`src/rtl/mod_envelope.sv`:
```
// ADSR envelope generator that produces an unsigned 18.14 attenuation factor (0..ONE).
// It advances one stage step per sample tick, and o_valid follows each tick by one cycle.
module mod_envelope #(
  parameter int WIDTH = 32,
  parameter int FRAC  = 14
) (
  input  logic             i_clk,
  input  logic             i_rst_n,
  input  logic             i_tick,
  input  logic             i_gate,
  input  logic [WIDTH-1:0] i_attack_step,
  input  logic [WIDTH-1:0] i_decay_step,
  input  logic [WIDTH-1:0] i_sustain_level,
  input  logic [WIDTH-1:0] i_release_step,
  output logic [WIDTH-1:0] o_envelope,
  output logic             o_valid,
  output logic [2:0]       o_stage
);

  localparam logic [2:0] ST_IDLE    = 3'd0;
  localparam logic [2:0] ST_ATTACK  = 3'd1;
  localparam logic [2:0] ST_DECAY   = 3'd2;
  localparam logic [2:0] ST_SUSTAIN = 3'd3;
  localparam logic [2:0] ST_RELEASE = 3'd4;

  localparam logic [WIDTH-1:0] ZERO = {WIDTH{1'b0}};
  localparam logic [WIDTH-1:0] ONE  = {{(WIDTH-1){1'b0}}, 1'b1} << FRAC;

  // Sustain targets above unity are pinned to unity so the level never exceeds ONE
  function automatic logic [WIDTH-1:0] clamp_one(input logic [WIDTH-1:0] val);
    clamp_one = (val > ONE) ? ONE : val;
  endfunction

  logic [2:0]       state_r;
  logic [2:0]       state_nxt_s;
  logic [WIDTH-1:0] level_r;
  logic [WIDTH-1:0] level_nxt_s;
  logic             valid_r;
  logic [WIDTH-1:0] sustain_s;
  logic [WIDTH:0]   sum_s;
  logic [WIDTH:0]   dec_diff_s;
  logic [WIDTH:0]   rel_diff_s;
  logic             attack_done_s;
  logic             decay_done_s;
  logic             release_done_s;

  // The extra top bit catches both add overflow and subtract underflow
  assign sustain_s      = clamp_one(i_sustain_level);
  assign sum_s          = {1'b0, level_r} + {1'b0, i_attack_step};
  assign dec_diff_s     = {1'b0, level_r} - {1'b0, i_decay_step};
  assign rel_diff_s     = {1'b0, level_r} - {1'b0, i_release_step};
  assign attack_done_s  = (i_attack_step == ZERO) || (sum_s >= {1'b0, ONE});
  assign decay_done_s   = (i_decay_step == ZERO) || dec_diff_s[WIDTH] ||
                          (dec_diff_s <= {1'b0, sustain_s});
  assign release_done_s = (i_release_step == ZERO) || rel_diff_s[WIDTH] ||
                          (rel_diff_s == {(WIDTH+1){1'b0}});

  // State, level and valid registers; state and level move only on a tick
  always_ff @(posedge i_clk or negedge i_rst_n) begin
    if (!i_rst_n) begin
      state_r <= ST_IDLE;
      level_r <= ZERO;
      valid_r <= 1'b0;
    end else begin
      valid_r <= i_tick;
      if (i_tick) begin
        state_r <= state_nxt_s;
        level_r <= level_nxt_s;
      end
    end
  end

  // Next-state selection: the gate check wins over the level step
  always_comb begin
    state_nxt_s = state_r;
    case (state_r)
      ST_IDLE:    state_nxt_s = i_gate ? ST_ATTACK : ST_IDLE;
      ST_ATTACK:  begin
        if (!i_gate)            state_nxt_s = ST_RELEASE;
        else if (attack_done_s) state_nxt_s = ST_DECAY;
        else                    state_nxt_s = ST_ATTACK;
      end
      ST_DECAY:   begin
        if (!i_gate)           state_nxt_s = ST_RELEASE;
        else if (decay_done_s) state_nxt_s = ST_SUSTAIN;
        else                   state_nxt_s = ST_DECAY;
      end
      ST_SUSTAIN: state_nxt_s = i_gate ? ST_SUSTAIN : ST_RELEASE;
      ST_RELEASE: begin
        if (i_gate)              state_nxt_s = ST_ATTACK;
        else if (release_done_s) state_nxt_s = ST_IDLE;
        else                     state_nxt_s = ST_RELEASE;
      end
      default:    state_nxt_s = ST_IDLE;
    endcase
  end

  // Level update; a stage change caused by the gate leaves the level untouched
  always_comb begin
    level_nxt_s = level_r;
    case (state_r)
      ST_IDLE:    level_nxt_s = ZERO;
      ST_ATTACK:  begin
        if (!i_gate)            level_nxt_s = level_r;
        else if (attack_done_s) level_nxt_s = ONE;
        else                    level_nxt_s = sum_s[WIDTH-1:0];
      end
      ST_DECAY:   begin
        if (!i_gate)           level_nxt_s = level_r;
        else if (decay_done_s) level_nxt_s = sustain_s;
        else                   level_nxt_s = dec_diff_s[WIDTH-1:0];
      end
      ST_SUSTAIN: level_nxt_s = i_gate ? sustain_s : level_r;
      ST_RELEASE: begin
        if (i_gate)              level_nxt_s = level_r;
        else if (release_done_s) level_nxt_s = ZERO;
        else                     level_nxt_s = rel_diff_s[WIDTH-1:0];
      end
      default:    level_nxt_s = ZERO;
    endcase
  end

  assign o_envelope = level_r;
  assign o_stage    = state_r;
  assign o_valid    = valid_r;

endmodule
```
`config.mk`:
```
export PLATFORM = asap7
export DESIGN_NAME = mod_envelope
export DESIGN_NICKNAME = d
export VERILOG_FILES = /design/src/rtl/mod_envelope.sv
export SDC_FILE = /design/constraint.sdc
export NUM_CORES = 1
export LEC_CHECK = 0
export BUFFER_PORTS_ARGS = -buffer_cell BUFx2_ASAP7_75t_R
export CAP_MARGIN = 20
export CORE_MARGIN = 1
export CORE_UTILIZATION = 50
export CORNER = BC
export CTS_CLUSTER_DIAMETER = 5
export DETAILED_ROUTE_END_ITERATION = 10
export PLACE_DENSITY = 0.73
export SETUP_SLACK_MARGIN = 30.0
export SYNTH_ARGS = -nofsm -noshare
export SYNTH_HDL_FRONTEND = slang
export SYNTH_SLANG_ARGS = --single-unit
```
`constraint.sdc`:
```
# times in ps, capacitances in fF
create_clock -name i_clk -period 530 [get_ports i_clk]
set_input_delay 79.5 -clock i_clk [delete_from_list [all_inputs] [get_ports i_clk]]
set_output_delay 79.5 -clock i_clk [all_outputs]
set_load 5 [all_outputs]
```
==> Word level (Yosys, flattened, before mapping) <==
Index checks and enable logic that the tools add are counted.
Widths: inputs -> output; s select.
{ "classes": {"add_sub_neg": 3, "magnitude_cmp": 3, "n_eq_ne": 8, "n_mux": 18, "reduce_logical": 11} }
{ "op_table": {"columns": ["cell", "n"], "rows": [
  ["$mux 32", 8],
  ["$pmux 32 s4", 1],
  ["$logic_not 32->1", 3],
  ["$sub 32x32->33", 2],
  ["$add 32x32->33", 1],
  ["$ge 33x15->1 const B", 1],
  ["$le 33x32->1", 1],
  ["$logic_not 33->1", 1],
  ["$gt 32x15->1 const B", 1],
  ["$mux 3", 5],
  ["$pmux 3 s5", 1],
  ["$ne 2x2->1 const B", 4],
  ["$eq 3x2->1 const B", 2],
  ["$logic_or 1x1->1", 5],
  ["$reduce_and 5->1", 1],
  ["$eq 3x1->1 const B", 1],
  ["$eq 3x3->1 const B", 1],
  ["$logic_not 3->1", 1],
  ["$mux 1", 2],
  ["$mux 2", 1]
]} }
{ "word_totals": {"register_bits": 36, "wordCells": 46} }

==> Logic depth before layout (Yosys ltp) <==
Gate-level depths: netlist of run 1.
{ "depth": {"ltp_word": 7, "mapped_depth": 18, "ltp_nobuf": 16} }

==> Worst setup path after synthesis of run 1 <==
OpenSTA, ideal clock, no wires.
{ "synth_timing": {"path_type": "flip-flop to flip-flop", "startpoint": "register level_r[1] (netlist: o_envelope[1])", "endpoint": "register level_r[12] (netlist: o_envelope[12])", "arrival_time_ps": 441.3, "required_time_ps": 515.3, "path_slack_ps": 74.0, "stages_incl_launch_ff": 17, "n_path_buf": 1, "synth_period_minus_slack_ps": 456.0, "cell_sequence": "DFFASRHQNx1 INVx1 FAx1 INVx1 MAJx2 MAJx2 AO21x1 AOI21x1 OAI21x1 AO21x1 XOR2x2 OR5x1 OR5x1 NOR2x2 BUFx6f AO221x1 OA31x2"} }
{ "synth_via": {"elab_chain_cells": 6, "elab_cells_between_ends": 18, "cone_classes": "add/sub (3); order compare (2); mux (7); reduce/logical (6)"} }
{ "synth_rtl": {"columns": ["item", "line", "rtl"], "rows": [
  ["from (decl)", "36", "logic [WIDTH-1:0] level_r;"],
  ["from (signal assigned)", "68", "level_r <= level_nxt_s;"],
  ["$sub 32x32->33, or another cell as far along", "50", "assign dec_diff_s = {1'b0, level_r} - {1'b0, i_decay_step};"],
  ["$le 33x32->1, or another cell as far along", "54", "(dec_diff_s <= {1'b0, sustain_s});"],
  ["$logic_or 1x1->1 (on tied branches)", "53, 52, 55", null],
  ["$mux 32 (on tied branches)", "110, 105, 116", null],
  ["$mux 32 (on tied branches)", "109, 104, 115", null],
  ["$pmux 32 s4 (*)", "101", "case (state_r)"]
]} }
Mark *: on every way between the ends. The rest lies on a longest branch, timed or not. The select of a mux whose other input is x is not followed.
A chain may end at the register's enable or synchronous reset.

==> Final worst setup path of run 1 <==
{ "layout_timing": {"startpoint": "register level_r[0] (netlist: o_envelope[0])", "endpoint": "register state_r[0] (netlist: o_stage[0])"} }
{ "layout_via": {"elab_chain_cells": 6, "elab_cells_between_ends": 12, "cone_classes": "add/sub (2); order compare (2); mux (5); reduce/logical (3)"} }
{ "layout_rtl": {"columns": ["item", "line", "rtl"], "rows": [
  ["$sub 32x32->33 / $add 32x32->33 (equally long branches)", "50, 49", null],
  ["$le 33x32->1, or another cell as far along", "54", null],
  ["$logic_or 1x1->1 (on tied branches)", "53, 52", null],
  ["$mux 1 / $mux 2 (equally long branches)", "85, 80", null],
  ["$mux 3 (on tied branches)", "84, 79", null],
  ["$pmux 3 s5 (*)", "76", "case (state_r)"],
  ["to (signal assigned)", "67", "state_r <= state_nxt_s;"],
  ["to (decl)", "34", "logic [2:0] state_r;"]
]} }
Mark *: on every way between the ends. The rest lies on a longest branch, timed or not.

==> results of run 1 <==
-- critical path, cell delays in order (launching register included) --
cell,delay [ps]
DFFASRHQNx1,66
AND2x2,28
FAx1,31
INVx1,16
AO221x1,32
AO33x2,31
OR3x1,39
AOI211x1,19
OA31x2,25
AOI211x1,12
OA211x2,24
OR5x1,32
AND3x4,24
OA21x2,36
OR4x1,32
AO22x2,19
-- power by group --
group	leakage [nW]	switching, mW	total (mW)	internal [mW]
registers	4.15	0.166	0.340	0.174
clock network	0.723	0.0405	0.0780	0.0375
logic	110	1.35	2.85	1.50
-- cells in the final DEF (no fill, tap or decap), drive strengths merged, types with 41 or more instances in the layout --
master,count
AND2,93
AND3,46
AO21,71
BUF,188
INV,109
MAJ,72
NAND2,96
OA21,86
OA211,43
OR2,76
OR4,41
XNOR2,98
XOR2,81
-- registers in the layout, indices dropped and copies added (netlist names) --
signal / flops
o_stage: 3
o_envelope: 32
o_valid: 1
-- layout make-up --
cell class	instances	share of cell area [%]
Tap cell	130	2.22
Inverter	107	2.78
Clock buffer	6	0.436
Tie cell	36	0.923
Sequential cell	36	8.00
Timing Repair Buffer	182	7.94
Multi-Input combinational cell	1116	77.6
Clock inverter	2	0.0940
-- stage by stage --
stage          area [µm²]  hold WS, ps  std cells  total power, mW  util, %
2_1_floorplan         158         49.3       1355             2.87        -
3_3_place_gp          169         57.0       1604             3.15     54.6
3_5_place_dp          169         57.8       1604             3.16     54.6
4_1_cts               170         38.8       1612             3.25     54.9
5_1_grt               171         38.3       1615             3.37     55.0
6_report              171         38.5       1615             3.27     55.0
-- per-layer routing --
layer  track usage, %  wire length, µm
M7                  0                0
M6                  0                0
M5               2.18              125
M4               2.91              481
M3               26.2             2040
M2               29.1             1490
-- logic make-up (layout without fill, tap and decap cells) --
family | after synthesis | count (layout) | synth area share, %
AOI/OAI and AO/OA | 367 | 367 | 29.4
xor gates and xnor gates | 179 | 179 | 18.3
adders and majority gates | 75 | 75 | 6.42
buffers and inverters | 167 | 297 | 6.85
DFF | 36 | 36 | 8.70
other | 1 | 36 | 0.0279
and+or+nand+nor | 495 | 495 | 30.3
-- final timing paths --
path                       slack [ps]           from              to
max reg2reg                        53  o_envelope[0]      o_stage[0]
max in group asynchronous         442        i_rst_n  o_envelope[25]
min reg2reg                        59  o_envelope[0]   o_envelope[0]
min                                39         i_tick         o_valid
max                                53  o_envelope[0]      o_stage[0]
min in group asynchronous          51        i_rst_n   o_envelope[3]
==> results.md, run 1 <==
- Status: completed
- Power Dens Cells: 19200 nW/µm²
- Cts repair resizes: 0
- Async S/R FF share, synth: between 90% and 100%
- Worst-margin pin slew: between 100 and 150 ps
- Root Buffer: BUFx4
- Hold path depth: 1
- Period Utilization, post-route: 90.1%
- Fill cells: 1746
- Crit. End Element: register
- PortBufs: between 150 and 200
- Top post-synthesis cells by area: XNOR2x2, DFFASRHQNx1, XOR2x2, MAJx2, OA21x2
- Vias/cell: slightly above 8
- Drt drc: 0
- CTS Sinks: 36
- Mapped Cells: 1320
- Max VDD drop: 0.00415 V
- RSZ-0062 raised after global routing: false
- Overflow after GRT: 0
- Total wire length: 4140 µm
- Fin. Hold Viols: 0
- Avg Inst Size Synth: ~0.12 µm²
- Count leader, synth: INVx1
- Chip height: 19.7 µm
- Starting density of the core: 50.6%
- GPL Wtd Cong: 0.616
- Maximum Capacitance Violations: 0
- Sequential cell area: roughly 14 µm²
- Setup crit start kind: register
- First DRT Iteration DRCs: 305
- Final setup fails: 0
- CTS max path bufs: 2
- Top cells by count, synth: INVx1, NAND2x1, XNOR2x2
- Vias in the first global route: 11964
- Crit path max fanout: 15
- Final worst slack: 52.7 ps
- Total number of yosys warnings: 1
- DIE AREA: 388 µm²
- Seq cells post-synth: 36
- Yosys top cell by area: XNOR2x2
- Synthesized area: 157 µm²
- Post-synthesis to final-layout area growth: 8.78%
- CTS tree: built
- CP Data Required Time: 570 ps
- Antenna fix cells: 0
- Relative slew slack: between 50% and 60%
- Core Box Area: 310 µm²
- Area of the multi-input gates: between 100 and 150 µm²
- Wire length of the first global-routing pass: 6260 µm
- Die width: slightly below 20 µm
- Cts hold-fix bufs: 0
- DR pass1 iterations: 4
- Final Critical Period: between 400 and 500 ps
- Ratio of cells with drive above 1 in the final layout: between 50 and 60%
- F_max: 2100 MHz
- Dpl ws: 39.6 ps
- # nets final: about 1600
- Final setup TNS: 0 ps
- Num CTS Buffers: 5
- Most common flop cell mapped by yosys: DFFASRHQNx1
- Via Count: ~13000
- Synth top area share: around a tenth
- I/O Pins: 168
- Largest net degree at the start of global routing: 50
- Total leakage power: 115 nW
- Crit Path Class: reg2reg
- Final ANT Viol Nets: 0
- Post-CTS Setup Inserts: 0
- Fin. max-slew vios: 0
- Seq/Total Area, Yosys: 8.70%
- CTS clk-pin slew, worst paths: 19 ps
- Cell variety after synth: 56
- # rows: 65
- H-tree levels: 2
- Hold crit path type: in2reg
- Clock Skew: 2.87 ps
- Total global routing track utilization: 12.5%
- DP Wirelength: 3510 µm
- Clock latency on the worst-skew pair: 44 ps
- Worst r2r path cells: 15
- Worst EP arrival: 517 ps
- Drt wl/cell: 2.56 µm
Power figures use the tool's default switching activity.
==> run 2, diff against run 1 <==
--- a/config.mk
+++ b/config.mk
@@ -13,6 +13,7 @@
 export CTS_CLUSTER_DIAMETER = 5
 export DETAILED_ROUTE_END_ITERATION = 10
 export PLACE_DENSITY = 0.73
+export RECOVER_POWER = 100
 export SETUP_SLACK_MARGIN = 30.0
 export SYNTH_ARGS = -nofsm -noshare
 export SYNTH_HDL_FRONTEND = slang
==> run 2 against run 1 <==
Non-clock buffer count stayed put. Clock power is 0.8% lower. Design area is 0.41% lower. Clock skew is 0.42 ps lower.
==> results.md, run 2 (same netlist as run 1, synthesis figures left out) <==
- Clock latency on the worst-skew pair: 43 ps (about the same)
- I/O Pins: 168 (unchanged)
- # rows: 65 (unchanged)
- Hold path depth: 1 (unchanged)
- Root Buffer: BUFx4
- Die width: 19.7 µm (unchanged)
- DR pass1 iterations: 4 (unchanged)
- R2r setup slk: 36 ps (-17 ps)
- Clock Skew: 2.45 ps (-0.424 ps)
- Drt drc: 0 (unchanged)
- Total global routing track utilization: 12.5% (unchanged)
- Fin. Hold Viols: 0 (unchanged)
- RSZ-0062 raised after global routing: false
- Ratio of cells with drive above 1 in the final layout: 53.9% (-0.27 points)
- Crit. End Element: register
- Worst-path cell chain: AND2x2, FAx1, INVx1, AO221x1, AO33x2, OR3x1, AOI211x1, OA31x2, AOI211x1, OA211x2, OR5x1, AND3x1, NOR2x1, AO221x1, OA21x2
- Post-CTS Setup Inserts: 0 (unchanged)
- # nets final: 1619 (unchanged)
- Antenna fix cells: 0 (unchanged)
- Via Count: 13448 (+0.64%)
- Total chip power: 3.26 mW (-0.25%)
- Final ANT Viol Nets: 0 (unchanged)
- CTS clk-pin slew, worst paths: 18 ps (about the same)
- Final cell utilization of the core: 54.8% (-0.23 points)
- Reg-to-Reg End: o_envelope[23]
- CP Data Required Time: 561 ps (-9 ps)
- DP Wirelength: 3510 µm (unchanged)
- Starting density of the core: 50.6% (unchanged)
- Max VDD drop: 0.00415 V (-0.17%)
- CTS max path bufs: 2 (unchanged)
- Post-synthesis to final-layout area growth: 8.33%
- F_max: 2020 MHz (-3.4%)
- Crit path max fanout: 16 (+1)
- Crit Path Class: reg2reg
- Critical path's slowest cell: DFFASRHQNx1
- Cts repair resizes: 0 (unchanged)
- Relative slew slack: 54.1% (+0.21 points)
- CTS tree: built
- Largest net degree at the start of global routing: 50 (unchanged)
- Most common cell after layout, fill and taps aside: BUFx2
- Hold wc startpoint: i_tick
- Power Dens Cells: 19200 nW/µm² (+0.16%)
- Drt wl/cell: 2.56 µm (about the same)
- Overflow after GRT: 0 (unchanged)
- Hold path endpoint: o_valid
- Maximum Capacitance Violations: 0 (unchanged)
- Worst r2r path cells: 15 (unchanged)
- Vias in the first global route: 11964 (unchanged)
- Final Critical Period: 494 ps (+17.0 ps)
- Largest stage delay on the critical path: 66 ps (about the same)
- Worst EP arrival: 525 ps (+8 ps)
- Cts hold-fix bufs: 0 (unchanged)
- Vias/cell: 8.33 (+0.64%)
- Core Box Area: 310 µm² (unchanged)
- Setup crit start kind: register
- Period Utilization, post-route: 93.3% (+3.2 points)
- Status: completed
- Worst-margin pin slew: 147 ps (-0.667 ps)
- Worst R2R Start: o_envelope[0]
- Total leakage power: 114 nW (-0.65%)
- Total wire length: 4140 µm (about the same)
- Hold Slack: 38.6 ps (+0.129 ps)
- Final setup fails: 0 (unchanged)
- Chip height: 19.7 µm (unchanged)
- GPL Wtd Cong: 0.616 (unchanged)
- PortBufs: 167 (unchanged)
- H-tree levels: 2 (unchanged)
- CTS Sinks: 36 (unchanged)
- Fin. max-slew vios: 0 (unchanged)
- Hold crit path type: in2reg
- DIE AREA: 388 µm² (unchanged)
- Num CTS Buffers: 5 (unchanged)
- Wire length of the first global-routing pass: 6260 µm (unchanged)
- Final setup TNS: 0 ps (unchanged)
- First DRT Iteration DRCs: 348 (+14%)
- Commonest non-fill, non-tap cells in the layout: BUFx2, INVx1, NAND2x1, XNOR2x2, AND2x2
- Max FFs per register: 32 (unchanged)
==> run 2: cell count changes in the layout (fill, tap and decap cells not counted), moves of 2 or more <==
| cell | before | now |
|---|---|---|
| BUFx3 | 14 | 10 |
| BUFx2 | 167 | 172 |
| AND2x2 | 90 | 92 |
| AND2x4 | 3 | 1 |
==> run 2: worst max-delay path, delay by kind of cell, from the launching register on <==
| kind | cells | cell delay (ps) |
|---|---|---|
| buffers and inverters | 1 | 16 |
| DFF | 1 | 66 |
| and+or+nand+nor | 5 | 168 |
| AOI/OAI and AO/OA | 8 | 193 |
| adders and majority gates | 1 | 31 |
==> run 2: worst max path at each step <==
stage                          from        endpoint  cells after the start  slack [ps]
CTS                   o_envelope[1]   o_envelope[5]                     15          47
detailed placement  i_decay_step[0]      o_stage[0]                     16          40
finish                o_envelope[0]  o_envelope[23]                     15          36
global route          o_envelope[0]  o_envelope[25]                     15          23
floorplan             o_envelope[1]  o_envelope[12]                     16          74
global placement    i_decay_step[0]      o_stage[0]                     16          46
==> run 2: per-stage QoR <==
stage	cells	setup WS [ps]	instance area, µm²
after floorplan	1355	74.0	158
after global placement	1604	46.2	169
after detailed placement	1604	39.6	169
after CTS	1612	46.8	170
after global routing	1615	23.4	170
final	1615	35.8	170
==> run 2: where the power goes <==
part	leakage [nW]	switching (mW)	internal, mW
clock network	0.723	0.0399	0.0375
registers	4.15	0.165	0.174
logic	110	1.35	1.50
total	114	1.56	1.71
==> run 2: layout make-up <==
class | count | area, µm²
Fill cell | 1751 | 140
Inverter | 107 | 4.72
Multi-Input combinational cell | 1116 | 132
Timing Repair Buffer | 182 | 13.4
Clock inverter | 2 | 0.160
Tap cell | 130 | 3.79
Clock buffer | 6 | 0.744
Tie cell | 36 | 1.57
Sequential cell | 36 | 13.6
==> run 2: layer usage <==
metal | global-route usage (%) | wire, µm | vias up
M1 | - | - | 5062
M3 | 26.2 | 2040 | 975
M2 | 29.1 | 1470 | 7311
M4 | 2.91 | 505 | 100
M6 | 0 | 0 | 0
M7 | 0 | 0 | -
M5 | 2.18 | 125 | 0
==> run 3, diff against run 2 <==
--- a/config.mk
+++ b/config.mk
@@ -7,12 +7,13 @@
 export LEC_CHECK = 0
 export BUFFER_PORTS_ARGS = -buffer_cell BUFx2_ASAP7_75t_R
 export CAP_MARGIN = 20
-export CORE_MARGIN = 1
-export CORE_UTILIZATION = 50
+export CELL_PAD_IN_SITES_DETAIL_PLACEMENT = 1
+export CELL_PAD_IN_SITES_GLOBAL_PLACEMENT = 2
+export CORE_UTILIZATION = 38
 export CORNER = BC
 export CTS_CLUSTER_DIAMETER = 5
 export DETAILED_ROUTE_END_ITERATION = 10
-export PLACE_DENSITY = 0.73
+export PLACE_DENSITY_LB_ADDON = 0.2
 export RECOVER_POWER = 100
 export SETUP_SLACK_MARGIN = 30.0
 export SYNTH_ARGS = -nofsm -noshare
==> run 3 against run 2 <==
Clock skew is 1.2 ps higher. Non-clock buffer count is 2 higher. First-iteration DRC count is 23% lower. Wire length is 16% higher. Highest routed layer unchanged. Largest power group unchanged. Utilization down 13 points. Critical path type unchanged. Critical endpoint is now o_envelope[1]. Design area up 0.68%.
==> results.md, run 3 (same netlist as run 1, synthesis figures left out) <==
- Wire length of the first global-routing pass: 7110 µm (+14%)
- Post-synthesis to final-layout area growth: 9.07%
- M4 wire len: 275 µm (-46%)
- Max VDD drop: 0.00375 V (-9.6%)
- Total wire length: 4820 µm (+16%)
- Post-CTS Setup Inserts: 0 (unchanged)
- Num CTS Buffers: 5 (unchanged)
- Root Buffer: BUFx4
- Core Box Area: 405 µm² (+31%)
- CTS Sinks: 36 (unchanged)
- F_max: 2050 MHz (+1.2%)
- Final worst slack: 41.6 ps (+5.82 ps)
- Total global routing track utilization: 11.2% (-1.3 points)
- Crit Path Class: reg2reg
- CP Data Required Time: 561 ps (about the same)
- Drt wl/cell: 2.95 µm (+15%)
- # nets final: 1621 (+0.12%)
- DP Wirelength: 4120 µm (+17%)
- Dpl ws: 35.5 ps (-4.07 ps)
- Max FFs per register: 32 (unchanged)
- Final ANT Viol Nets: 0 (unchanged)
- Crit. End Element: register
- Cts repair resizes: 0 (unchanged)
- Final setup TNS: 0 ps (unchanged)
- I/O Pins: 168 (unchanged)
- Largest net degree at the start of global routing: 37 (-26%)
- Vias/cell: 8.16 (-2.0%)
- GPL Wtd Cong: 0.599 (-2.8%)
- Crit path max fanout: 15 (-1)
- Placed Area: 170 µm² (+0.45%)
- Total leakage power: 115 nW (+0.50%)
- Antenna fix cells: 0 (unchanged)
- Via Count: 13347 (-0.75%)
- Worst-margin pin slew: 159 ps (+11.8 ps)
- Period Utilization, post-route: 92.2% (-1.1 points)
- Most common cell after layout, fill and taps aside: BUFx2
- Worst EP arrival: 519 ps (-5 ps)
- H-tree levels: 2 (unchanged)
- Ratio of cells with drive above 1 in the final layout: 54.1% (+0.20 points)
- DR pass1 iterations: 4 (unchanged)
- Power Dens Cells: 19300 nW/µm² (+0.70%)
- Die width: 22.3 µm (+13%)
- Setup crit start kind: register
- # rows: 74 (+14%)
- DRT M2 WL: 1990 µm (+36%)
- Relative slew slack: 50.4% (-3.7 points)
- Overflow after GRT: 0 (unchanged)
- Clock latency on the worst-skew pair: 44 ps (+2 ps)
- Fin. Hold Viols: 0 (unchanged)
- CTS max path bufs: 2 (unchanged)
- Cts hold-fix bufs: 0 (unchanged)
- Fin. max-slew vios: 0 (unchanged)
- Final setup fails: 0 (unchanged)
- Final Critical Period: 488 ps (-5.82 ps)
- CTS tree: built
- Status: completed
- Drt drc: 0 (unchanged)
- CTS clk-pin slew, worst paths: 21 ps (+3 ps)
- RSZ-0062 raised after global routing: false
- Commonest non-fill, non-tap cells in the layout: BUFx2, INVx1, NAND2x1, XNOR2x2, AND2x2
- DIE AREA: 498 µm² (+28%)
- First DRT Iteration DRCs: 267 (-23%)
- Clock Skew: 3.68 ps (+1.23 ps)
- Starting density of the core: 38.7% (-12 points)
- Final design instance area without fill: 171 µm² (+0.68%)
- Hold Slack: 37.0 ps (-1.59 ps)
- Hold crit path type: in2reg
- M3 Routed Length: 2440 µm (+20%)
- Maximum Capacitance Violations: 0 (unchanged)
- Chip height: 22.3 µm (+13%)
- Vias in the first global route: 12534 (+4.8%)
- PortBufs: 167 (unchanged)
==> run 3: where the power goes <==
group          switching, mW  internal (mW)  leakage [nW]
Combinational           1.38           1.50           110
Clock                 0.0414         0.0496         0.919
Sequential             0.168          0.174          4.15
==> run 3: final cells by class <==
cell class | instances | area [µm²]
clock inverters | 1 | 0.102
multi-input cells | 1116 | 132
clock buffers | 7 | 0.977
inverters | 107 | 4.72
fillers | 2750 | 234
flip-flops and latches | 36 | 13.6
well taps | 148 | 4.32
repair buffers | 184 | 13.6
tie cells | 36 | 1.57
==> run 3: final timing paths <==
| kind | start | end | slack [ps] | cells past startpoint |
|---|---|---|---|---|
| max in group asynchronous | i_rst_n | o_envelope[27] | 439 | 1 |
| max reg2reg | o_envelope[0] | o_envelope[1] | 42 | 15 |
| min reg2reg | o_envelope[29] | o_envelope[29] | 60 | 2 |
| min | i_tick | o_valid | 37 | 1 |
| max | o_envelope[0] | o_envelope[1] | 42 | 15 |
| min in group asynchronous | i_rst_n | o_envelope[3] | 46 | 1 |
==> run 3: stage by stage <==
step           power, mW  utilization [%]  std cells
4_1_cts             3.32             42.3       1632
6_report            3.31             42.3       1635
5_1_grt             3.43             42.3       1635
2_1_floorplan       2.87                -       1355
3_5_place_dp        3.22             42.0       1624
3_3_place_gp        3.21             42.0       1624
==> run 3: routing by layer <==
layer | GRT usage, % | part of all wire, % | vias to the layer above
M6 | 0 | 0 | 0
M4 | 1.72 | 5.7 | 99
M1 | - | - | 5065
M5 | 1.58 | 2.2 | 0
M3 | 24.4 | 51 | 582
M2 | 26.1 | 41 | 7601
M7 | 0 | 0 | -
==> run 3: critical path, stage by stage (launching register included) <==
cell         delay [ps]
DFFASRHQNx1          60
AND2x2               26
FAx1                 31
INVx1                16
AO221x1              33
AO33x2               32
OR3x1                39
AOI211x1             19
OA31x2               26
OA21x2               17
AND5x2               29
OR5x1                17
AND3x1               38
OA21x2               41
AND3x1               23
OA31x2               19
